[config.mk]
export PLATFORM = ihp-sg13g2
export DESIGN_NAME = mux8_rr_scheduler
export DESIGN_NICKNAME = d
export VERILOG_FILES = /design/src/rtl/mux8_rr_scheduler.sv
export SDC_FILE = /design/constraint.sdc
export NUM_CORES = 1
export LEC_CHECK = 0
export ABC_AREA = 1
export CORE_UTILIZATION = 49
export CTS_CLUSTER_DIAMETER = 100
export CTS_CLUSTER_SIZE = 7
export DETAILED_ROUTE_END_ITERATION = 16
export DONT_BUFFER_PORTS = 1
export PLACE_DENSITY = 0.65
export SLEW_MARGIN = 40
export SYNTH_ARGS = -nofsm -noshare
export SYNTH_HDL_FRONTEND = slang
export SYNTH_SLANG_ARGS = --single-unit
[constraint.sdc]
create_clock -name clk -period 2 [get_ports clk]
set_input_delay 0.2 -clock clk [delete_from_list [all_inputs] [get_ports clk]]
set_output_delay 0.2 -clock clk [all_outputs]
set_load 0.01 [all_outputs]
[src/rtl/mux8_rr_scheduler.sv]
// Round-robin burst scheduler for a shared 8:1 mux: drives the registered select,
// one-hot grant and valid flag. Each grant is held for up to MAX_BURST cycles.
module mux8_rr_scheduler #(
  parameter int unsigned MAX_BURST = 4,
  parameter int unsigned CNT_W     = 4
) (
  input  logic             clk,
  input  logic             rst_n,
  input  logic [7:0]       req,
  input  logic             en,
  output logic [2:0]       sel,
  output logic [7:0]       gnt,
  output logic             sel_valid,
  output logic             burst_last,
  output logic             o_dbg_state,
  output logic [CNT_W-1:0] o_dbg_cnt,
  output logic [2:0]       o_dbg_ptr
);

  typedef enum logic [0:0] {
    ST_IDLE = 1'b0,
    ST_HOLD = 1'b1
  } state_t;

  state_t           r_state;
  logic [2:0]       r_sel;
  logic [7:0]       r_gnt;
  logic             r_valid;
  logic [CNT_W-1:0] r_cnt;
  logic [2:0]       r_ptr;

  logic [2:0]       w_base;
  logic [2:0]       w_win;
  logic             w_found;
  logic             w_cnt_max;
  logic             w_release;

  // Round-robin scan: first set request starting at base, wrapping 7->0.
  function automatic logic [3:0] rr_pick(input logic [7:0] r, input logic [2:0] base);
    logic [2:0] idx;
    logic       found;
    logic [3:0] res;
    found = 1'b0;
    res   = 4'd0;
    for (int i = 0; i < 8; i++) begin
      idx = base + 3'(i);
      if (!found && r[idx]) begin
        found = 1'b1;
        res   = {1'b1, idx};
      end
    end
    return res;
  endfunction

  assign w_cnt_max = (r_cnt == CNT_W'(MAX_BURST));
  assign w_release = (r_state == ST_HOLD) && (!req[r_sel] || w_cnt_max);

  // On release the pointer moves past the releasing source in the same cycle,
  // so the arbiter scans from sel+1 instead of the stored pointer.
  assign w_base = (r_state == ST_HOLD) ? (r_sel + 3'd1) : r_ptr;

  always_comb begin
    logic [3:0] w_pick;
    w_pick  = rr_pick(req, w_base);
    w_found = w_pick[3];
    w_win   = w_pick[2:0];
  end

  always_ff @(posedge clk or negedge rst_n) begin
    if (!rst_n) begin
      r_state <= ST_IDLE;
      r_sel   <= 3'd0;
      r_gnt   <= 8'd0;
      r_valid <= 1'b0;
      r_cnt   <= '0;
      r_ptr   <= 3'd0;
    end else begin
      case (r_state)
        ST_IDLE: begin
          if (en && w_found) begin
            r_state <= ST_HOLD;
            r_sel   <= w_win;
            r_gnt   <= 8'd1 << w_win;
            r_valid <= 1'b1;
            r_cnt   <= CNT_W'(1);
          end
        end
        ST_HOLD: begin
          if (w_release) begin
            r_ptr <= r_sel + 3'd1;
            if (en && w_found) begin
              r_sel   <= w_win;
              r_gnt   <= 8'd1 << w_win;
              r_valid <= 1'b1;
              r_cnt   <= CNT_W'(1);
            end else begin
              r_state <= ST_IDLE;
              r_gnt   <= 8'd0;
              r_valid <= 1'b0;
            end
          end else begin
            r_cnt <= r_cnt + CNT_W'(1);
          end
        end
        default: begin
          r_state <= ST_IDLE;
          r_gnt   <= 8'd0;
          r_valid <= 1'b0;
        end
      endcase
    end
  end

  assign sel         = r_sel;
  assign gnt         = r_gnt;
  assign sel_valid   = r_valid;
  assign burst_last  = r_valid && w_cnt_max;
  assign o_dbg_state = r_state;
  assign o_dbg_cnt   = r_cnt;
  assign o_dbg_ptr   = r_ptr;

endmodule
==> results of run 1 <==
## cells by family after synthesis
| group | after synthesis | share of synthesized area |
|---|---|---|
| flops | 20 | 0.3309 |
| mux | 2 | 0.01225 |
| compound gates | 37 | 0.1164 |
| xor+xnor | 6 | 0.02941 |
| simple gates | 153 | 0.4246 |
| buf+inv | 29 | 0.08640 |
## state kept, by name, summed over array words and instances (netlist names)
register and flops:
gnt 8, sel_valid 1, o_dbg_state 1, sel 3
o_dbg_ptr 3, o_dbg_cnt 4
## cells in the mapped netlist
cell and number:
nand2b_1 5, a21o_1 1, nand3b_1 2, xnor2_1 6, inv_4 2, nand4_1 1
a21oi_2 1, nor3_2 1, buf_8 2, nand3_1 32, nor2_1 21, nand2_2 7
nor2b_2 2, or2_1 1, nand2_1 74, nor2_2 1, nor3_1 1, inv_2 1
nor2b_1 4, o21ai_1 19, buf_16 1, or3_1 1, buf_4 1, a21oi_1 16
inv_1 22, dfrbpq_1 20, mux2_1 2
## final cells by class
class,count,area (µm²),share of cell area
Clock buffer,5,72.58,0.02132
Inverter,25,148.8,0.04371
Multi-Input combinational cell,198,1805,0.5304
Sequential cell,20,985.2,0.2894
Timing Repair Buffer,42,391.9,0.1151
## how the worst max path moves through the flow
stage | startpoint | end | slack [ns] | depth (start not counted)
final | sel[0] | gnt[5] | 0.00003 | 14
after global routing | sel[0] | gnt[5] | -0.18 | 16
after CTS | sel[0] | gnt[5] | 0.02 | 16
after detailed placement | sel[0] | gnt[5] | -0.05 | 17
after global placement | sel[0] | sel[0] | -0.02 | 15
after floorplan | sel[0] | gnt[0] | 0.17 | 19
## metrics by stage
step	setup slack (ns)	instance area, µm²	util
6_report	0.00003397	3404	0.5826
5_1_grt	-0.1790	3404	0.5826
4_1_cts	0.01710	3121	0.5342
3_5_place_dp	-0.05124	3025	0.5177
3_3_place_gp	-0.01666	3025	0.5177
2_1_floorplan	0.1677	2961	-
## per-layer routing
layer / up-vias / part of all wire
Metal1: 902 / -
Metal3: 27 / 0.45
Metal5: - / 0
Metal4: 0 / 0.013
Metal2: 739 / 0.54
## what timing repair did
item / CTS / global route
setup endpoints to repair: 9 / 16
setup buffers: 3 / 18
gates resized for setup: 1 / 28
cloned: 0 / 0
pin swaps: 1 / 19
==> qor.csv, run 1 <==
stage;metric;value;unit
status;status;finished clean;
synthesis;synth.distinct_cells;27;
placed_design;port_buffers;0;
worst_setup_path;regToRegEndpoint;gnt[5];
sta;post-route-min-period;2.000;ns
hold_path;hp-class;input pin to async pin;
floorplan;boundaryPins;32;
placed_design;gp_congestion;0.5430;
worst_setup_path;crit_slowest_cell;dfrbpq_2;
layout;mostFrequentLayoutCell;nand2_1;
clock_network;cts_sinks;20;
worst_setup_path;cp.required;2.07;ns
global_route;use_metal3;0.1088;
global_route;grtUsagemetal4;0;
synthesis;ys.warnings.count;1;
worst_setup_path;critical_path.endpoint_type;flip-flop;
worst_setup_path;reg2regPathDepth;14;
floorplan;rows;20;
global_route;use_metal2;0.1551;
sta;setup_viol;0;
routing;drc;0;
worst_setup_path;cp.arrival;2.07;ns
floorplan;die_y;112.7;µm
worst_setup_path;critical_path_class;flip-flop to flip-flop;
global_route;antenna_found_initial;0;
sta;tightest_slew;0.2607;ns
routing;wl;6031;µm
clock_network;insertion_delay;0.18;ns
sta;fmax;500.0;MHz
global_route;track_usage;0.06463;
floorplan;die_area;12710;µm²
synthesis;yosys.area.top_type_share;0.3309;
global_route;grt_max_degree;21;
routing;detail_route.iter0.violations;84;
worst_setup_path;cp.buffers_inverters;1;
placed_design;dp_hpwl;4742;µm
layout;area_growth;14.95;%
routing;dr.pass1.iters;4;
synthesis;synth_cells;247;
sta;fin_crit_sh;1.000;
global_route;grt_pass1_vias;1581;
global_route;top_usage_layer;Metal2;
floorplan;start_util;0.5068;
sta;skew;0.002799;ns
clock_network;root_buffer;buf_4;
worst_setup_path;r2r_start;sel[0];
layout;nFillCells;354;
synthesis;yosys.area.top_type;dfrbpq_1;
layout;final_cell_mix;64 x nand2_1, 34 x buf_1, 32 x nand3_1;
global_route;grt_pass1_wl;9309;µm
routing;wl_per_cell;20.80;µm
layout;drive_gt1_frac;0.1759;
routing;num_vias;1668;
layout;antenna_cells;0;
layout;finalNetCount;303;
worst_setup_path;cpLargestDelayFamily;simple AND/OR/NAND/NOR gates;
sta;drv_fanout;0;
sta;rsz0062_at_grt;true;
routing;wl_metal4;81;µm
layout;instances_no_fill;290;
job;maxCapViolations;0;
clock_network;h-tree-depth;2;
floorplan;taps;0;
clock_network;cts_buffers;5;
clock_network;ctsHoldBuffers;0;
worst_setup_path;crit_fanout;6;
sta;tns;0;ns
sta;whs;0.1100;ns
sta;finalHoldViolations;0;
routing;final_antenna_net_count;0;
routing;dr_wl_metal3;2705;µm
clock_network;clkTransAtPathRegs;0.04;ns
worst_setup_path;cpPeakStageDelay;0.23;ns
floorplan;die_w;112.7;µm
worst_setup_path;setup.worst_path.start_class;flip-flop;
worst_setup_path;path_cells;xnor2_1, nand2_2, nand3_1, buf_1, xnor2_1, nand3_1, a21oi_2, nand3_1, nor2b_1, nand3_1, nand3b_1, nor2b_2, nand3_1, nand2_1;
synthesis;yosys-top-cells-area;dfrbpq_1 33%, nand2_1 18%, nand3_1 9.8%, o21ai_1 5.8%, nor2_1 5.1%;
synthesis;yosysSeqAreaShare;0.3309;
sta;report.final.slew_viol_count;0;
synthesis;synth.ff_latch_count;20;
routing;viasPerCell;5.752;
clock_network;cts_tree;built;
placed_design;dp_cells;264;
worst_setup_path;crit_top_cell;nand3_1;
routing;metal2Wirelength;3244;µm
floorplan;coreArea;5842;µm²
synthesis;syn-num-nets;258;
clock_network;clockBufferDepth;2;
worst_setup_path;rrSetupSlack;0.00003;ns
global_route;grt_remaining_overflow;0;
synthesis;synth_area;2961;µm²
sta;relSlewSlack;0.8960;
synthesis;avgSynthCellArea;11.99;µm²
Power of run 1 is not shown: default switching activity piles up to over one toggle a cycle in this logic, so the estimate is an artifact.
==> run 2: changes to the inputs <==
--- a/config.mk
+++ b/config.mk
@@ -5,13 +5,12 @@
 export SDC_FILE = /design/constraint.sdc
 export NUM_CORES = 1
 export LEC_CHECK = 0
-export ABC_AREA = 1
-export CORE_UTILIZATION = 49
+export CORE_ASPECT_RATIO = 1.75
+export CORE_UTILIZATION = 40
 export CTS_CLUSTER_DIAMETER = 100
 export CTS_CLUSTER_SIZE = 7
 export DETAILED_ROUTE_END_ITERATION = 16
 export DONT_BUFFER_PORTS = 1
-export PLACE_DENSITY = 0.65
 export SLEW_MARGIN = 40
 export SYNTH_ARGS = -nofsm -noshare
 export SYNTH_HDL_FRONTEND = slang
==> qor.csv, run 2 <==
stage;metric;value;unit;change
status;status;finished clean;;
clock_network;root_buffer;buf_4;;
global_route;antenna_found_initial;0;;unchanged
worst_setup_path;reg2regPathDepth;12;;-2
worst_setup_path;critical_path_class;flip-flop to flip-flop;;
floorplan;coreArea;9685;µm²;+66%
sta;fmax;525.4;MHz;+5.1%
routing;metal2Wirelength;5812;µm;+79%
sta;rsz0062_at_grt;true;;
sta;report.final.slew_viol_count;0;;unchanged
global_route;grt_pass1_vias;2147;;+36%
sta;drv_fanout;0;;unchanged
synthesis;ys.flop_type;dfrbpq_1;;
synthesis;yosys.area.top_type_share;0.2435;;-0.08740
sta;relSlewSlack;0.9113;;+0.01522
routing;drc;0;;unchanged
clock_network;clkTransAtPathRegs;0.05;ns;about the same
layout;mostFrequentLayoutCell;buf_1;;
synthesis;synth_comb_area_leader;simple AND/OR/NAND/NOR gates;;
floorplan;boundaryPins;32;;unchanged
clock_network;cts_tree;built;;
worst_setup_path;crit_fanout;7;;+1
synthesis;synth.ff_latch_count;20;;unchanged
synthesis;synth.distinct_cells;37;;+37%
clock_network;clockBufferDepth;2;;unchanged
routing;final_antenna_net_count;0;;unchanged
sta;setup_viol;0;;unchanged
synthesis;ys.warnings.count;1;;unchanged
synthesis;avgSynthCellArea;13.83;µm²;+15%
clock_network;insertion_delay;0.19;ns;about the same
layout;area_growth;17.63;%;
layout;final_cell_mix;55 x buf_1, 32 x o21ai_1, 24 x nand2_1;;
routing;routed.top_layer;Metal4;;
synthesis;synthMuxAreaShare;0.1578;;+0.1456
floorplan;start_util;0.4155;;-0.09132
worst_setup_path;cp.required;2.07;ns;about the same
routing;wl_per_cell;28.24;µm;+36%
floorplan;die_area;18580;µm²;+46%
worst_setup_path;crit_start;sel[0];;
synthesis;yosys-top-cells-area;dfrbpq_1 24%, mux4_1 8.5%, o21ai_1 7.2%, mux2_1 6.8%, nand2_1 5.0%;;
routing;viasPerCell;6.956;;+21%
placed_design;gp_congestion;0.4717;;-13%
global_route;grt_pass1_wl;15310;µm;+64%
layout;largest_reg_flops;8;;unchanged
synthesis;yosys.area.top_type;dfrbpq_1;;
floorplan;die_y;167.7;µm;+49%
global_route;track_usage;0.07503;;+0.01040
sta;skew;0.007403;ns;+0.004603 ns
placed_design;dp_hpwl;8282;µm;+75%
worst_setup_path;setup.worst_path.start_class;flip-flop;;
synthesis;yosysSeqAreaShare;0.2435;;-0.08740
hold_path;hp-class;input pin to async pin;;
synthesis;syn-num-nets;302;;+17%
floorplan;die_w;110.8;µm;-1.7%
clock_network;cts_buffers;5;;unchanged
routing;num_vias;2525;;+51%
synthesis;yosys-top-cells-count;32 x o21ai_1, 28 x nand2_1, 20 x dfrbpq_1, 19 x nor2_1, 18 x a21oi_1;;
sta;finalHoldViolations;0;;unchanged
layout;nFillCells;614;;+73%
global_route;grt_max_degree;21;;unchanged
sta;post-route-min-period;1.903;ns;-0.09647 ns
synthesis;yosysMostFrequentCell;o21ai_1;;
routing;detail_route.iter0.violations;182;;+120%
layout;finalNetCount;376;;+24%
layout;fin_area;4734;µm²;+39%
clock_network;h-tree-depth;2;;unchanged
routing;dr_wl_metal3;3638;µm;+34%
global_route;grt_remaining_overflow;0;;unchanged
sta;tightest_slew;0.2225;ns;-0.03816 ns
worst_setup_path;r2r_start;sel[0];;
routing;wl;10250;µm;+70%
synthesis;synth-compound-area-share;0.1961;;+0.07965
layout;drive_gt1_frac;0.1736;;-0.002308
layout;antenna_cells;0;;unchanged
routing;wl_metal4;801;µm;+890%
synthesis;synth_cells;291;;+18%
worst_setup_path;critical_path.endpoint_type;flip-flop;;
job;maxCapViolations;0;;unchanged
synthesis;synthXorXnorAreaFrac;0.02164;;-0.007769
floorplan;rows;34;;+70%
floorplan;taps;0;;unchanged
placed_design;place_area;4307;µm²;+42%
worst_setup_path;cp.arrival;1.97;ns;-0.10 ns
clock_network;ctsHoldBuffers;0;;unchanged
synthesis;synth_area;4024;µm²;+36%
routing;dr.pass1.iters;4;;unchanged
sta;fin_crit_sh;0.9517;;-0.04824
placed_design;port_buffers;0;;unchanged
clock_network;cts_sinks;20;;unchanged
sta;tns;0;ns;unchanged
synthesis;yosys.area_share.simple;0.3165;;-0.1081
==> run 2: changes by cell type after synthesis, sizes merged, moves of 9 or more <==
cell | previous run | this run
nand2 | 81 | 29
mux4 | 0 | 9
inv | 25 | 12
mux2 | 2 | 16
buf | 4 | 16
and2 | 0 | 15
nand3 | 32 | 13
a21o | 1 | 10
a221oi | 0 | 9
o21ai | 19 | 32
==> run 2: layout make-up <==
class / count / area (µm²) / share of cell area
multi-input cells: 243 / 2854 / 0.6029
flip-flops and latches: 20 / 988.8 / 0.2089
repair buffers: 83 / 747.5 / 0.1579
clock buffers: 5 / 72.58 / 0.01533
inverters: 12 / 70.76 / 0.01495
==> run 2: final timing paths <==
check                                to  slack [ns]
setup / recovery                 gnt[1]         0.1
hold / removal             o_dbg_ptr[2]        0.10
setup reg to reg                 gnt[1]         0.1
hold reg to reg                  gnt[2]        0.32
max in group asynchronous        gnt[4]        1.86
min in group clk           o_dbg_cnt[3]        0.22
==> run 2: routing by layer <==
layer | vias to the layer above | GRT usage
Metal5 | - | 0
Metal4 | 0 | 0.002296
Metal1 | 1236 | -
Metal3 | 105 | 0.08524
Metal2 | 1184 | 0.2314
==> run 2: cells by family after synthesis <==
family	count (synthesis)
AND/OR/NAND/NOR	136
AO/OA/AOI/OAI	76
buffers and inverters	28
multiplexers	25
flip-flops	20
XOR/XNOR	6
==> run 2: critical path: stages, from the launching register on <==
cell and delay, ns:
dfrbpq_2 0.22, and2_1 0.13, mux2_2 0.21, and2_2 0.15, buf_8 0.10, a221oi_1 0.17
and4_1 0.21, o21ai_1 0.09, nor2b_1 0.09, a22oi_1 0.11, buf_2 0.12, nand2b_1 0.08
o21ai_1 0.09
==> run 2: stage by stage <==
stage | hold slack, ns | util | cells | setup WS, ns
2_1_floorplan | 0.2875 | - | 291 | 0.1250
5_1_grt | 0.08975 | 0.4888 | 363 | -0.04349
3_3_place_gp | 0.3083 | 0.4447 | 334 | -0.005486
4_1_cts | 0.1027 | 0.4556 | 343 | 0.002420
6_report | 0.1014 | 0.4888 | 363 | 0.09651
3_5_place_dp | 0.3056 | 0.4447 | 334 | -0.01794
==> run 2: repair_timing <==
action,in CTS,in global routing
setup endpoints to repair,9,15
pin swaps,3,28
setup buffers,4,21
gates resized for setup,0,43
Power of run 2 is left out for the same reason.
==> run 3: changes to the inputs <==
--- a/config.mk
+++ b/config.mk
@@ -7,6 +7,7 @@
 export LEC_CHECK = 0
 export CORE_ASPECT_RATIO = 1.75
 export CORE_UTILIZATION = 40
+export CTS_BUF_LIST = sg13g2_buf_8
 export CTS_CLUSTER_DIAMETER = 100
 export CTS_CLUSTER_SIZE = 7
 export DETAILED_ROUTE_END_ITERATION = 16
==> qor.csv, run 3 (same netlist as run 2, synthesis figures left out) <==
stage;metric;value;unit;change
status;status;finished clean;;
clock_network;insertion_delay;0.14;ns;-0.05 ns
layout;utilization;0.4895;;+0.0007490
layout;antenna_cells;0;;unchanged
sta;fin_crit_sh;0.9510;;about the same
floorplan;die_w;110.8;µm;unchanged
clock_network;clockBufferDepth;2;;unchanged
layout;nFillCells;609;;-0.81%
clock_network;cts_tree;built;;
routing;dr.pass1.iters;4;;unchanged
routing;detail_route.iter0.violations;184;;+1.1%
sta;report.final.slew_viol_count;0;;unchanged
clock_network;cts_buffers;5;;unchanged
placed_design;gp_congestion;0.4717;;unchanged
layout;final_cell_mix;52 x buf_1, 32 x o21ai_1, 25 x nand2_1;;
placed_design;dp_hpwl;8282;µm;unchanged
global_route;grt_pass1_vias;2138;;-0.42%
clock_network;root_buffer;buf_8;;
sta;relSlewSlack;0.9005;;-0.01081
floorplan;rows;34;;unchanged
routing;num_vias;2567;;+1.7%
routing;metal2Wirelength;5707;µm;-1.8%
floorplan;coreArea;9685;µm²;unchanged
layout;area_growth;17.81;%;
floorplan;start_util;0.4155;;unchanged
sta;setup_viol;0;;unchanged
global_route;antenna_found_initial;0;;unchanged
sta;tightest_slew;0.2496;ns;+0.02711 ns
layout;largest_reg_flops;8;;unchanged
sta;drv_fanout;0;;unchanged
clock_network;ctsHoldBuffers;0;;unchanged
worst_setup_path;setup.worst_path.start_class;flip-flop;;
layout;mostFrequentLayoutCell;buf_1;;
sta;fmax;525.8;MHz;about the same
routing;dr_wl_metal3;3613;µm;-0.69%
global_route;grt_remaining_overflow;0;;unchanged
routing;final_antenna_net_count;0;;unchanged
routing;drc;0;;unchanged
global_route;track_usage;0.07542;;+0.0003873
routing;wl_per_cell;28.24;µm;about the same
placed_design;dp_cells;334;;unchanged
clock_network;cts_sinks;20;;unchanged
sta;setup_ws;0.09796;ns;+0.001450 ns
placed_design;port_buffers;0;;unchanged
sta;skew;0.003342;ns;-0.004060 ns
worst_setup_path;critical_path.endpoint_type;flip-flop;;
clock_network;h-tree-depth;2;;unchanged
placed_design;dp_slack;-0.01794;ns;unchanged
hold_path;hp-class;input pin to async pin;;
sta;finalHoldViolations;0;;unchanged
worst_setup_path;cp.arrival;1.92;ns;-0.05 ns
floorplan;die_y;167.7;µm;unchanged
routing;wl;10170;µm;-0.83%
worst_setup_path;critical_path_class;flip-flop to flip-flop;;
worst_setup_path;crit_fanout;7;;unchanged
sta;rsz0062_at_grt;true;;
global_route;grt_pass1_wl;15320;µm;about the same
sta;post-route-min-period;1.902;ns;-0.001450 ns
routing;viasPerCell;7.131;;+2.5%
layout;instances_no_fill;360;;-0.83%
layout;drive_gt1_frac;0.1750;;+0.001446
layout;finalNetCount;373;;-0.80%
floorplan;taps;0;;unchanged
global_route;grt_max_degree;21;;unchanged
floorplan;die_area;18580;µm²;unchanged
clock_network;clkTransAtPathRegs;0.03;ns;-0.02 ns
job;maxCapViolations;0;;unchanged
floorplan;boundaryPins;32;;unchanged
routing;wl_metal4;847;µm;+5.7%
worst_setup_path;cp.required;2.02;ns;-0.05 ns
[run 3: metrics by stage]
stage                     setup TNS [ns]  hold WS [ns]  instance area [µm²]
after floorplan                        0        0.2875                 4024
after global placement         -0.006345        0.3083                 4307
after detailed placement        -0.02254        0.3056                 4307
after CTS                              0        0.1539                 4458
after global routing             -0.1480        0.1453                 4741
final                                  0        0.1527                 4741
[run 3: final timing paths]
check,startpoint,to,slack [ns],cells past startpoint
max in group asynchronous,rst_n,gnt[4],1.82,0
min,rst_n,o_dbg_ptr[2],0.15,0
min in group clk,en,o_dbg_cnt[3],0.25,2
max reg2reg,o_dbg_state,gnt[1],0.1,13
min reg2reg,gnt[4],gnt[4],0.31,2
max,o_dbg_state,gnt[1],0.1,13
[run 3: per-layer routing]
layer,vias to the layer above,global-route usage,share of wire
Metal1,1230,-,-
Metal2,1197,0.2332,0.56
Metal3,140,0.08524,0.36
Metal4,0,0.002296,0.083
Metal5,-,0,0
[run 3: layout make-up]
class / count / area [µm²] / share of cell area
Clock buffer: 5 / 117.9 / 0.02488
Inverter: 12 / 70.76 / 0.01493
Multi-Input combinational cell: 243 / 2852 / 0.6016
Sequential cell: 20 / 988.8 / 0.2086
Timing Repair Buffer: 80 / 711.2 / 0.1500
[run 3: critical path, stage by stage (launching register included)]
cell,delay (ns)
dfrbpq_2,0.22
buf_2,0.10
nand2b_1,0.07
mux2_2,0.17
and2_2,0.15
buf_8,0.10
a221oi_1,0.18
and4_1,0.21
o21ai_1,0.09
nor2b_1,0.09
a22oi_1,0.11
buf_2,0.12
nand2b_1,0.08
o21ai_1,0.09
[run 3: what timing repair did]
| action | 4_1_cts | 5_1_grt |
|---|---|---|
| hold endpoints to repair | 0 | 0 |
| setup buffers | 4 | 18 |
| pin swaps | 3 | 26 |
| endpoints found under the setup margin | 7 | 15 |
| gates resized for setup | 0 | 42 |
Power of run 3 is left out for the same reason.
